==> src/rtl/spi_fsm_pkg.sv <==
// Shared definitions for the SPI memory controller FSM.
// Contents:
//   state_t           - 3-bit state encoding (IDLE=0 ... DONE=7), visible on state_dbg
//   DEFAULT_WORD_BITS - default bits per address / data byte
//   RW_READ/RW_WRITE  - meaning of the R/W bit that follows the address byte
package spi_fsm_pkg;

    typedef enum logic [2:0] {
        IDLE         = 3'd0,
        GET_ADDR     = 3'd1,
        DECODE       = 3'd2,
        READ_LOAD    = 3'd3,
        READ_SHIFT   = 3'd4,
        WRITE_RECV   = 3'd5,
        WRITE_COMMIT = 3'd6,
        DONE         = 3'd7
    } state_t;

    localparam int DEFAULT_WORD_BITS = 8;

    localparam logic RW_READ  = 1'b1;
    localparam logic RW_WRITE = 1'b0;

endpackage

==> src/rtl/spi_bit_counter.sv <==
// Bit counter for one SPI byte field.
// Ports:
//   clk   - system clock
//   reset - synchronous, active-high reset (count -> 0)
//   inc   - count one relevant sclk edge this cycle
//   clr   - force count to 0 (idle / abort)
//   term  - terminal value, WORD_BITS-1
//   done  - high in the cycle where inc lands on the terminal value
// The count returns to 0 on the terminal increment, so it never exceeds term.
module spi_bit_counter #(
    parameter int CNT_W = 4
) (
    input  logic             clk,
    input  logic             reset,
    input  logic             inc,
    input  logic             clr,
    input  logic [CNT_W-1:0] term,
    output logic             done
);

    logic [CNT_W-1:0] count;

    always_comb begin
        done = inc && (count == term);
    end

    always_ff @(posedge clk) begin
        if (reset || clr) begin
            count <= '0;
        end else if (inc) begin
            count <= done ? '0 : count + 1'b1;
        end
    end

endmodule

==> src/rtl/spi_fsm_controller.sv <==
// SPI memory datapath sequencer.
// Consumes the conditioned chip select and one-clk sclk edge pulses and
// drives the datapath write enables as a Moore decode of the state register.
// Ports:
//   clk, reset          - system clock, synchronous active-high reset
//   cs_n                - conditioned chip select, active low
//   sclk_pos / sclk_neg - one-clk pulses on sclk rising / falling edges
//   rw_bit              - R/W bit after the address byte (1 = read)
//   addr_we             - address latch write enable (DECODE)
//   sr_we               - shift-register parallel load (READ_LOAD)
//   dm_we               - data memory write enable (WRITE_COMMIT)
//   miso_buff           - MISO tri-state enable (READ_SHIFT)
//   state_dbg           - current state encoding
module spi_fsm_controller
    import spi_fsm_pkg::*;
#(
    parameter int WORD_BITS = DEFAULT_WORD_BITS,
    parameter int CNT_W     = 4
) (
    input  logic       clk,
    input  logic       reset,
    input  logic       cs_n,
    input  logic       sclk_pos,
    input  logic       sclk_neg,
    input  logic       rw_bit,
    output logic       addr_we,
    output logic       sr_we,
    output logic       dm_we,
    output logic       miso_buff,
    output logic [2:0] state_dbg
);

    localparam logic [CNT_W-1:0] TERM = CNT_W'(WORD_BITS - 1);

    state_t state, next_state;
    logic   cnt_inc, cnt_clr, cnt_done;

    spi_bit_counter #(.CNT_W(CNT_W)) u_cnt (
        .clk   (clk),
        .reset (reset),
        .inc   (cnt_inc),
        .clr   (cnt_clr),
        .term  (TERM),
        .done  (cnt_done)
    );

    // Only the edge that matters in the current state is counted, and never
    // while cs_n is high: abort wins over any same-cycle pulse.
    always_comb begin
        cnt_inc = 1'b0;
        case (state)
            GET_ADDR, WRITE_RECV: cnt_inc = sclk_pos;
            READ_SHIFT:           cnt_inc = sclk_neg;
            default:              cnt_inc = 1'b0;
        endcase
        cnt_inc = cnt_inc && !cs_n;
        cnt_clr = cs_n || (state == IDLE);
    end

    always_comb begin
        next_state = state;
        if (cs_n) begin
            next_state = IDLE;
        end else begin
            case (state)
                IDLE:         next_state = GET_ADDR;
                GET_ADDR:     if (cnt_done) next_state = DECODE;
                DECODE:       next_state = (rw_bit == RW_READ) ? READ_LOAD : WRITE_RECV;
                READ_LOAD:    next_state = READ_SHIFT;
                READ_SHIFT:   if (cnt_done) next_state = DONE;
                WRITE_RECV:   if (cnt_done) next_state = WRITE_COMMIT;
                WRITE_COMMIT: next_state = DONE;
                DONE:         next_state = DONE;
                default:      next_state = IDLE;
            endcase
        end
    end

    always_ff @(posedge clk) begin
        if (reset) begin
            state <= IDLE;
        end else begin
            state <= next_state;
        end
    end

    assign addr_we   = (state == DECODE);
    assign sr_we     = (state == READ_LOAD);
    assign dm_we     = (state == WRITE_COMMIT);
    assign miso_buff = (state == READ_SHIFT);
    assign state_dbg = state;

endmodule

==> config.mk <==
export PLATFORM = ihp-sg13g2
export DESIGN_NAME = spi_fsm_controller
export DESIGN_NICKNAME = d
export VERILOG_FILES = /design/src/rtl/spi_fsm_pkg.sv /design/src/rtl/spi_bit_counter.sv /design/src/rtl/spi_fsm_controller.sv
export SDC_FILE = /design/constraint.sdc
export NUM_CORES = 1
export LEC_CHECK = 0
export ABC_CLOCK_PERIOD_IN_PS = 800
export BUFFER_PORTS_ARGS = -buffer_cell sg13g2_buf_2
export CAP_MARGIN = 15
export CELL_PAD_IN_SITES_DETAIL_PLACEMENT = 0
export CELL_PAD_IN_SITES_GLOBAL_PLACEMENT = 1
export CORE_AREA = 18 18 81 84
export DETAILED_ROUTE_END_ITERATION = 10
export DIE_AREA = 0 0 99 102
export GPL_TIMING_DRIVEN = 0
export PLACE_DENSITY_LB_ADDON = 0.1
export SLEW_MARGIN = 20
export SYNTH_ARGS = -nofsm -noshare
export SYNTH_HDL_FRONTEND = slang
export SYNTH_SLANG_ARGS = --single-unit
==> constraint.sdc <==
create_clock -name clk -period 0.8 [get_ports clk]
set_input_delay 0.12 -clock clk [delete_from_list [all_inputs] [get_ports clk]]
set_output_delay 0.12 -clock clk [all_outputs]
set_load 0.02 [all_outputs]
==> impl_metrics.yaml, run 1 <==
power:
  p_leak_nw: 179
  powerDensity_mw_per_mm2: 603
  ir_drop_v: 0.00251
detailed_routing:
  wl_metal4_um: 0
  first_pass_iters: 2
  vias: 413
  drtIter0Drc: 15
  wl_metal2_um: 997
  wl_per_cell_um: 20.3
  postRouteAntennaNets: 0
  wl_um: 1780
  viasPerCell: 4.69
  drc: 0
  wl_metal3_um: 786
logic_synthesis:
  synth.distinct_cells: 19
  synth_warnings: 1
  postSynthAreaPerCell_um2: 14.8
  syn_inst: 53
  synth_flop_cell: "dfrbpq_1"
  yosys.area.top_type: "dfrbpq_1"
  synth-compound-area-share_pct: 11.5
  synth_most_common_cell: "dfrbpq_1"
  synth-seq-cells: 7
  yosysTopAreaCellShare_pct: 43.6
  synth.yosys.seq_area_share_pct: 43.6
  synth_area_um2: 786
  synth_xor_area_share_pct: 1.85
  synth_area_leaders: "dfrbpq_1 (44%), a21oi_1 (5.8%), nor3_1 (5.8%)"
  synth_comb_area_leader: "simple AND/OR/NAND/NOR gates"
  synthMuxAreaShare_pct: 0
  synth_common_cells: "dfrbpq_1 (7), a21oi_1 (5), inv_1 (5), nor3_1 (5)"
  yosys.area_share.simple_pct: 38.6
setup_path:
  required_ns: 0.83
  startpoint: "state_dbg[2]$_SDFFE_PP0P_"
  crit_arrival_ns: 0.86
  endpoint_kind: "flip-flop"
  reg2reg_from: "state_dbg[2]$_SDFFE_PP0P_"
  critPathLaunchType: "flip-flop"
  crit_type: "reg -> reg"
  cp_max_fo: 6
worst_hold_path:
  worstHoldStart: "reset"
  hold_class: "in -> reg"
cts:
  cts_max_level: 1
  cts_tree: "built"
  clockBufferDepth: 2
  cts_sinks: 7
  clk_latency_ns: 0.15
  cts_buffers: 3
  hold_buffers: 0
  clk_pin_slew_worst_paths_ns: 0.05
  clock-root-buffer: "buf_2"
floorplanning:
  start_util_pct: 19.6
  core_area_mm2: 0.00401
  ios: 13
  fp.dieW_um: 99
  rows: 17
  die_area_mm2: 0.0101
  n_tap_cell: 0
  dieHeight_um: 102
finish:
  num_antenna_cells: 0
  final_nets: 95
  area_growth_syn_to_layout_pct: 46.0
  layout-drive-gt1-share_pct: 40.9
  final_core_util_pct: 28.6
  final_cells: 88
  postLayoutCellArea_mm2: 0.00115
placement:
  place_hpwl_um: 1300
  io_buffers: 12
  place_area_um2: 951
  dp.cells: 72
  finalWeightedCongestion: 0.494
global_routing:
  antenna_found_initial: 0
  grt_max_degree: 7
  grt_pass1_wl_um: 2830
  grt_overflow: 0
  grt_pass1_vias: 435
  grt_use_total_pct: 2.74
job:
  max-cap-violations: 0
timing:
  tightest_slew_ns: 0.126
  drv_slew: 0
  slew_headroom_pct: 95.0
  fin_crit_sh_pct: 104
  max_freq_mhz: 1200
  fin_crit_ns: 0.836
  hold_viol: 0
  finClkSkew_ns: 0.00121
  rsz0062_at_grt: "yes"
  drv_fanout: 0
  finalSetupViolCount: 9
  worst_slack_ns: -0.0355
status:
  status: "complete, but fails checks"
  violations: "setup timing"
logic make-up (layout without fill, tap and decap cells):
| kind of cell | Yosys count | in the layout |
|---|---|---|
| simple gates | 30 | 30 |
| compound gates | 9 | 9 |
| flops | 7 | 7 |
| buf+inv | 5 | 34 |
| other cells | 1 | 7 |
| xor+xnor | 1 | 1 |
through the flow:
stage | setup TNS (ns) | setup WS (ns) | total power, mW | hold slack, ns
6_report | -0.221 | -0.0355 | 0.691 | 0.214
4_1_cts | -0.771 | -0.103 | 0.704 | 0.220
3_5_place_dp | -0.889 | -0.192 | 0.523 | 0.269
2_1_floorplan | -0.00170 | -0.00170 | 0.506 | 0.252
5_1_grt | -0.900 | -0.130 | 0.729 | 0.224
3_3_place_gp | -0.273 | -0.0930 | 0.522 | 0.264
layout make-up:
type | count | area, um2
Clock buffer | 3 | 27.2
Inverter | 5 | 29.0
Sequential cell | 7 | 348
Tie cell | 7 | 50.8
Fill cell | 298 | 2860
Timing Repair Buffer | 25 | 240
Multi-Input combinational cell | 40 | 446
Clock inverter | 1 | 5.44
final timing paths:
check	cells after the start	to	slack, ns
setup / recovery	5	u_cnt.count[1]$_SDFFE_PP0P_	-0.04
hold / removal	3	state_dbg[2]$_SDFFE_PP0P_	0.21
setup reg to reg	5	u_cnt.count[1]$_SDFFE_PP0P_	-0.04
hold reg to reg	2	u_cnt.count[3]$_SDFFE_PP0P_	0.28
cells in the final DEF (no fill, tap or decap):
cell type	synthesis	final
buf_2	0	17
buf_1	0	9
tiehi	1	7
inv_1	5	5
nor2_1	4	4
or2_1	4	4
dfrbpq_1	7	4
nor3_2	1	3
nor3_1	5	3
nand3b_1	3	3
a21oi_2	1	3
nand2b_1	3	3
a21oi_1	5	3
dfrbpq_2	0	3
and2_2	1	2
nand2_2	0	2
nand2_1	4	2
nor4_2	2	2
o21ai_1	2	2
buf_8	0	2
inv_2	0	1
nor2b_2	0	1
and2_1	2	1
xnor2_1	1	1
a21o_1	1	1
report_power, final:
group,internal [mW],switching [mW]
Combinational,0.0245,0.0255
Clock,0.0779,0.0857
Sequential,0.475,0.00210
Total,0.578,0.113
worst max-delay path: stages (launching register included):
cell and delay, ns:
dfrbpq_2 0.22, nand3b_1 0.10, buf_2 0.11, a21oi_2 0.10, nand3b_1 0.10, a21oi_1 0.08
timing repair:
item                                    4_1_cts  5_1_grt
gates cloned                                  0        0
hold endpoints to repair                      0        0
gates resized for setup                       9       10
setup buffers                                 9        5
pin swaps                                     4       11
endpoints found under the setup margin       10       11
layer usage:
| metal | vias up | track usage [%] | part of all wire (%) |
|---|---|---|---|
| Metal5 | - | 0 | 0 |
| Metal4 | 0 | 0 | 0 |
| Metal1 | 246 | - | - |
| Metal3 | 0 | 4.31 | 44 |
| Metal2 | 167 | 6.91 | 56 |
registers in the layout, summed over array words and instances, names as in the netlist:
signal,cells
state_dbg,3
u_cnt.count,4
(Power assumes the default switching activity.)
==> run 2: changes to the inputs <==
--- a/config.mk
+++ b/config.mk
@@ -14,8 +14,7 @@
 export DETAILED_ROUTE_END_ITERATION = 10
 export DIE_AREA = 0 0 99 102
 export GPL_TIMING_DRIVEN = 0
-export PLACE_DENSITY_LB_ADDON = 0.1
-export SLEW_MARGIN = 20
+export PLACE_DENSITY = 0.53
 export SYNTH_ARGS = -nofsm -noshare
 export SYNTH_HDL_FRONTEND = slang
 export SYNTH_SLANG_ARGS = --single-unit
==> run 2 against run 1 <==
Compared with the run above: clock-buffer cell count stayed put; the run still ends with setup timing unresolved; setup slack worse by 0.026 ns; fmax is 3.0% lower; flip-flop and latch count stayed put.
==> impl_metrics.yaml, run 2 (synthesis gave the netlist of run 1 again) <==
power:
  powerDensity_mw_per_mm2: 596
  p_leak_nw: 178
  ir_drop_v: 0.00244
status:
  status: "complete, but fails checks"
  violations: "setup timing"
setup_path:
  crit_arrival_ns: 0.89
  endpoint_kind: "flip-flop"
  cp_max_fo: 6
  startpoint: "state_dbg[2]$_SDFFE_PP0P_"
  reg2reg_from: "state_dbg[2]$_SDFFE_PP0P_"
  crit_type: "reg -> reg"
  required_ns: 0.83
  critPathLaunchType: "flip-flop"
timing:
  rsz0062_at_grt: "yes"
  max_freq_mhz: 1160
  fin_crit_ns: 0.861
  drv_slew: 0
  worst_slack_ns: -0.0612
  finalSetupViolCount: 9
  tightest_slew_ns: 0.149
  drv_fanout: 0
  hold_viol: 0
  tns_ns: -0.313
  fin_crit_sh_pct: 108
  slew_headroom_pct: 94.1
  finClkSkew_ns: 0.00665
placement:
  place_hpwl_um: 1190
  dp.cells: 72
  finalWeightedCongestion: 0.495
  io_buffers: 12
  pre_cts_ws_ns: -0.142
floorplanning:
  fp.dieW_um: 99
  dieHeight_um: 102
  n_tap_cell: 0
  rows: 17
  start_util_pct: 19.6
  ios: 13
  core_area_mm2: 0.00401
  die_area_mm2: 0.0101
cts:
  cts_max_level: 1
  cts_tree: "built"
  clock-root-buffer: "buf_2"
  clk_latency_ns: 0.16
  cts_buffers: 3
  hold_buffers: 0
  clockBufferDepth: 2
  cts_sinks: 7
  clk_pin_slew_worst_paths_ns: 0.05
global_routing:
  grt_overflow: 0
  grt_pass1_vias: 493
  antenna_found_initial: 0
  grt_max_degree: 7
  grt_use_total_pct: 2.75
  grt_pass1_wl_um: 2940
detailed_routing:
  postRouteAntennaNets: 0
  vias: 448
  first_pass_iters: 2
  drtIter0Drc: 18
  viasPerCell: 4.92
  wl_per_cell_um: 19.4
  wl_um: 1770
  drc: 0
worst_hold_path:
  hold_class: "in -> reg"
  worstHoldStart: "reset"
finish:
  final_cells: 91
  top_register: "u_cnt.count"
  layout_common_cells: "buf_2 (16), buf_1 (14), tiehi (7), inv_1 (5)"
  num_antenna_cells: 0
  largest_reg_flops: 4
  layout-drive-gt1-share_pct: 38.5
  mostFrequentLayoutCell: "buf_2"
  final_nets: 98
  area_growth_syn_to_layout_pct: 47.1
job:
  max-cap-violations: 0
run 2: layout make-up:
cell class,count,area [um2]
Clock buffer,3,27.2
Clock inverter,1,5.44
Fill cell,297,2850
Inverter,5,29.0
Multi-Input combinational cell,40,452
Sequential cell,7,348
Tie cell,7,50.8
Timing Repair Buffer,28,243
run 2: per-layer routing:
metal	vias up	GRT usage [%]	wire length (um)
Metal1	252	-	-
Metal3	2	4.76	830
Metal4	0	0	5
Metal2	194	6.39	930
Metal5	-	0	0
run 2: worst paths after layout:
check	to	slack (ns)	cells after the start
worst max-delay path	u_cnt.count[1]$_SDFFE_PP0P_	-0.06	5
worst min-delay path	state_dbg[2]$_SDFFE_PP0P_	0.22	3
worst max register to register	u_cnt.count[1]$_SDFFE_PP0P_	-0.06	5
worst min register to register	u_cnt.count[3]$_SDFFE_PP0P_	0.28	2
run 2: power breakdown:
part	switching (mW)	total [mW]	internal (mW)
logic	0.0246	0.0450	0.0204
clock network	0.0886	0.167	0.0780
registers	0.00190	0.477	0.475
total	0.115	0.689	0.573
run 2: repair_timing:
action	4_1_cts	5_1_grt
setup endpoints to repair	10	11
pin swaps	11	6
setup buffers	14	2
gates resized for setup	11	5
run 2: worst max-delay path, cell delays in order (launching register included):
cell and delay, ns:
dfrbpq_2 0.22, nand3b_1 0.13, buf_1 0.11, a21oi_2 0.09, nand3b_1 0.11, a21oi_2 0.08
run 2: stage by stage:
step                      area (um2)  total power [mW]  utilization [%]  hold slack (ns)
after floorplan                  835             0.506                -            0.252
after global placement           943             0.521             23.5            0.266
after detailed placement         951             0.522             23.7            0.269
after CTS                       1140             0.697             28.5            0.215
after global routing            1160             0.712             28.8            0.239
final                           1160             0.689             28.8            0.225
==> run 3: changes to the inputs <==
--- a/config.mk
+++ b/config.mk
@@ -14,7 +14,7 @@
 export DETAILED_ROUTE_END_ITERATION = 10
 export DIE_AREA = 0 0 99 102
 export GPL_TIMING_DRIVEN = 0
-export PLACE_DENSITY = 0.53
+export PLACE_DENSITY_LB_ADDON = 0.3
 export SYNTH_ARGS = -nofsm -noshare
 export SYNTH_HDL_FRONTEND = slang
 export SYNTH_SLANG_ARGS = --single-unit
==> run 3 against run 2 <==
Compared with the run above: the flow still finishes with violations (setup timing); critical path depth down 1; clock power barely moved; sequential power is essentially flat; via count down 1.6%; flip-flop and latch count did not move; register-to-register slack improved by 0.03 ns; cell area down 1.4%; wire length shrank 5.8%; clock skew down 0.0044 ns; fmax increased by 3.3%; non-clock buffer count down 3; largest cell class unchanged.
==> impl_metrics.yaml, run 3 (synthesis gave the netlist of run 1 again) <==
status:
  status: "complete, but fails checks"
  violations: "setup timing"
floorplanning:
  start_util_pct: 19.6
  n_tap_cell: 0
  core_area_mm2: 0.00401
  ios: 13
  die_area_mm2: 0.0101
  fp.dieW_um: 99
  dieHeight_um: 102
  rows: 17
timing:
  finClkSkew_ns: 0.00226
  hold_viol: 0
  drv_fanout: 0
  fin_crit_ns: 0.833
  drv_slew: 0
  rsz0062_at_grt: "yes"
  tightest_slew_ns: 0.119
  timing.hold.ws_ns: 0.213
  max_freq_mhz: 1200
  worst_slack_ns: -0.0333
  finalSetupViolCount: 6
  fin_crit_sh_pct: 104
  slew_headroom_pct: 95.2
finish:
  top_register: "u_cnt.count"
  multi_input_area_um2: 439
  layout_common_cells: "buf_2 (16), buf_1 (10), tiehi (7), inv_1 (5)"
  layout-drive-gt1-share_pct: 38.6
  largest_reg_flops: 4
  mostFrequentLayoutCell: "buf_2"
  num_antenna_cells: 0
  area_growth_syn_to_layout_pct: 45.0
  fillers: 293
  final_cells: 88
  final_nets: 95
  seqCellArea_um2: 350
setup_path:
  required_ns: 0.68
  crit_type: "reg -> out"
  crit_arrival_ns: 0.71
  critPathLaunchType: "flip-flop"
  endpoint_kind: "output pin"
  cp_max_fo: 5
detailed_routing:
  drtIter0Drc: 10
  viasPerCell: 5.01
  wl_um: 1660
  wl_per_cell_um: 18.9
  drc: 0
  postRouteAntennaNets: 0
  vias: 441
  first_pass_iters: 3
cts:
  cts_tree: "built"
  cts_max_level: 1
  clockBufferDepth: 2
  cts_buffers: 3
  clock-root-buffer: "buf_2"
  cts_sinks: 7
  clk_latency_ns: 0.15
  clk_pin_slew_worst_paths_ns: 0.05
global_routing:
  grt_overflow: 0
  grt_pass1_vias: 420
  grt_use_total_pct: 2.40
  grt_pass1_wl_um: 2490
  antenna_found_initial: 0
  grt_max_degree: 7
power:
  p_leak_nw: 181
  switching_share_pct: 16.2
  internal_power_uw: 573
  p_switching_uw: 111
  p_comb_share_pct: 6.3
  finalPower_uw: 685
  ir_drop_v: 0.00264
  clkPwrFrac_pct: 23.9
  seqPwrFrac_pct: 69.8
  powerDensity_mw_per_mm2: 601
placement:
  io_buffers: 12
  finalWeightedCongestion: 0.502
  place_hpwl_um: 1230
  dp.cells: 72
worst_hold_path:
  hold_class: "in -> reg"
job:
  max-cap-violations: 0
run 3: cell count changes in the layout (fill, tap and decap cells not counted), sizes merged:
cell  before  now
buf       31   28
run 3: what timing repair did:
item	CTS	global route
resized for setup	9	6
endpoints found under the setup margin	10	10
hold buffers	0	0
pin swaps	7	7
setup buffers	7	6
run 3: worst paths after layout:
check	depth (start not counted)	slack (ns)	endpoint	start
worst max-delay path	4	-0.03	addr_we	state_dbg[2]$_SDFFE_PP0P_
worst min-delay path	3	0.21	state_dbg[2]$_SDFFE_PP0P_	reset
worst max register to register	4	-0.03	u_cnt.count[2]$_SDFFE_PP0P_	state_dbg[1]$_SDFFE_PP0P_
worst min register to register	2	0.28	u_cnt.count[3]$_SDFFE_PP0P_	u_cnt.count[3]$_SDFFE_PP0P_
run 3: worst max-delay path, stage by stage (launching register included):
cell and delay (ns):
dfrbpq_2 0.21, buf_1 0.09, buf_8 0.08, nor3_2 0.08, buf_2 0.11
run 3: final cells by class:
cell class | instances | share of cell area (%)
sequential | 7 | 30.7
multi-input combinational | 40 | 38.5
timing repair buffer | 25 | 20.9
clock buffer | 3 | 2.39
inverter | 5 | 2.55
clock inverter | 1 | 0.478
tie | 7 | 4.46
run 3: power by group through the flow:
stage	clock network, mW	registers (mW)	logic (mW)
after detailed placement	0	0.483	0.0391
after floorplan	0	0.486	0.0203
final	0.164	0.478	0.0433
after CTS	0.175	0.476	0.0455
after global routing	0.198	0.476	0.0488
after global placement	0	0.486	0.0359
run 3: metrics by stage:
step	cell area, um2	setup TNS [ns]	setup WS [ns]	utilization, %
4_1_cts	1080	-0.412	-0.0837	27.0
5_1_grt	1140	-0.766	-0.116	28.4
2_1_floorplan	835	-0.00170	-0.00170	-
3_5_place_dp	951	-0.659	-0.149	23.7
6_report	1140	-0.167	-0.0333	28.4
3_3_place_gp	943	-0.118	-0.0554	23.5
run 3: routing by layer:
layer	wire, um	global-route usage, %
Metal3	759	3.98
Metal2	904	5.78
Metal5	0	0
Metal4	0	0
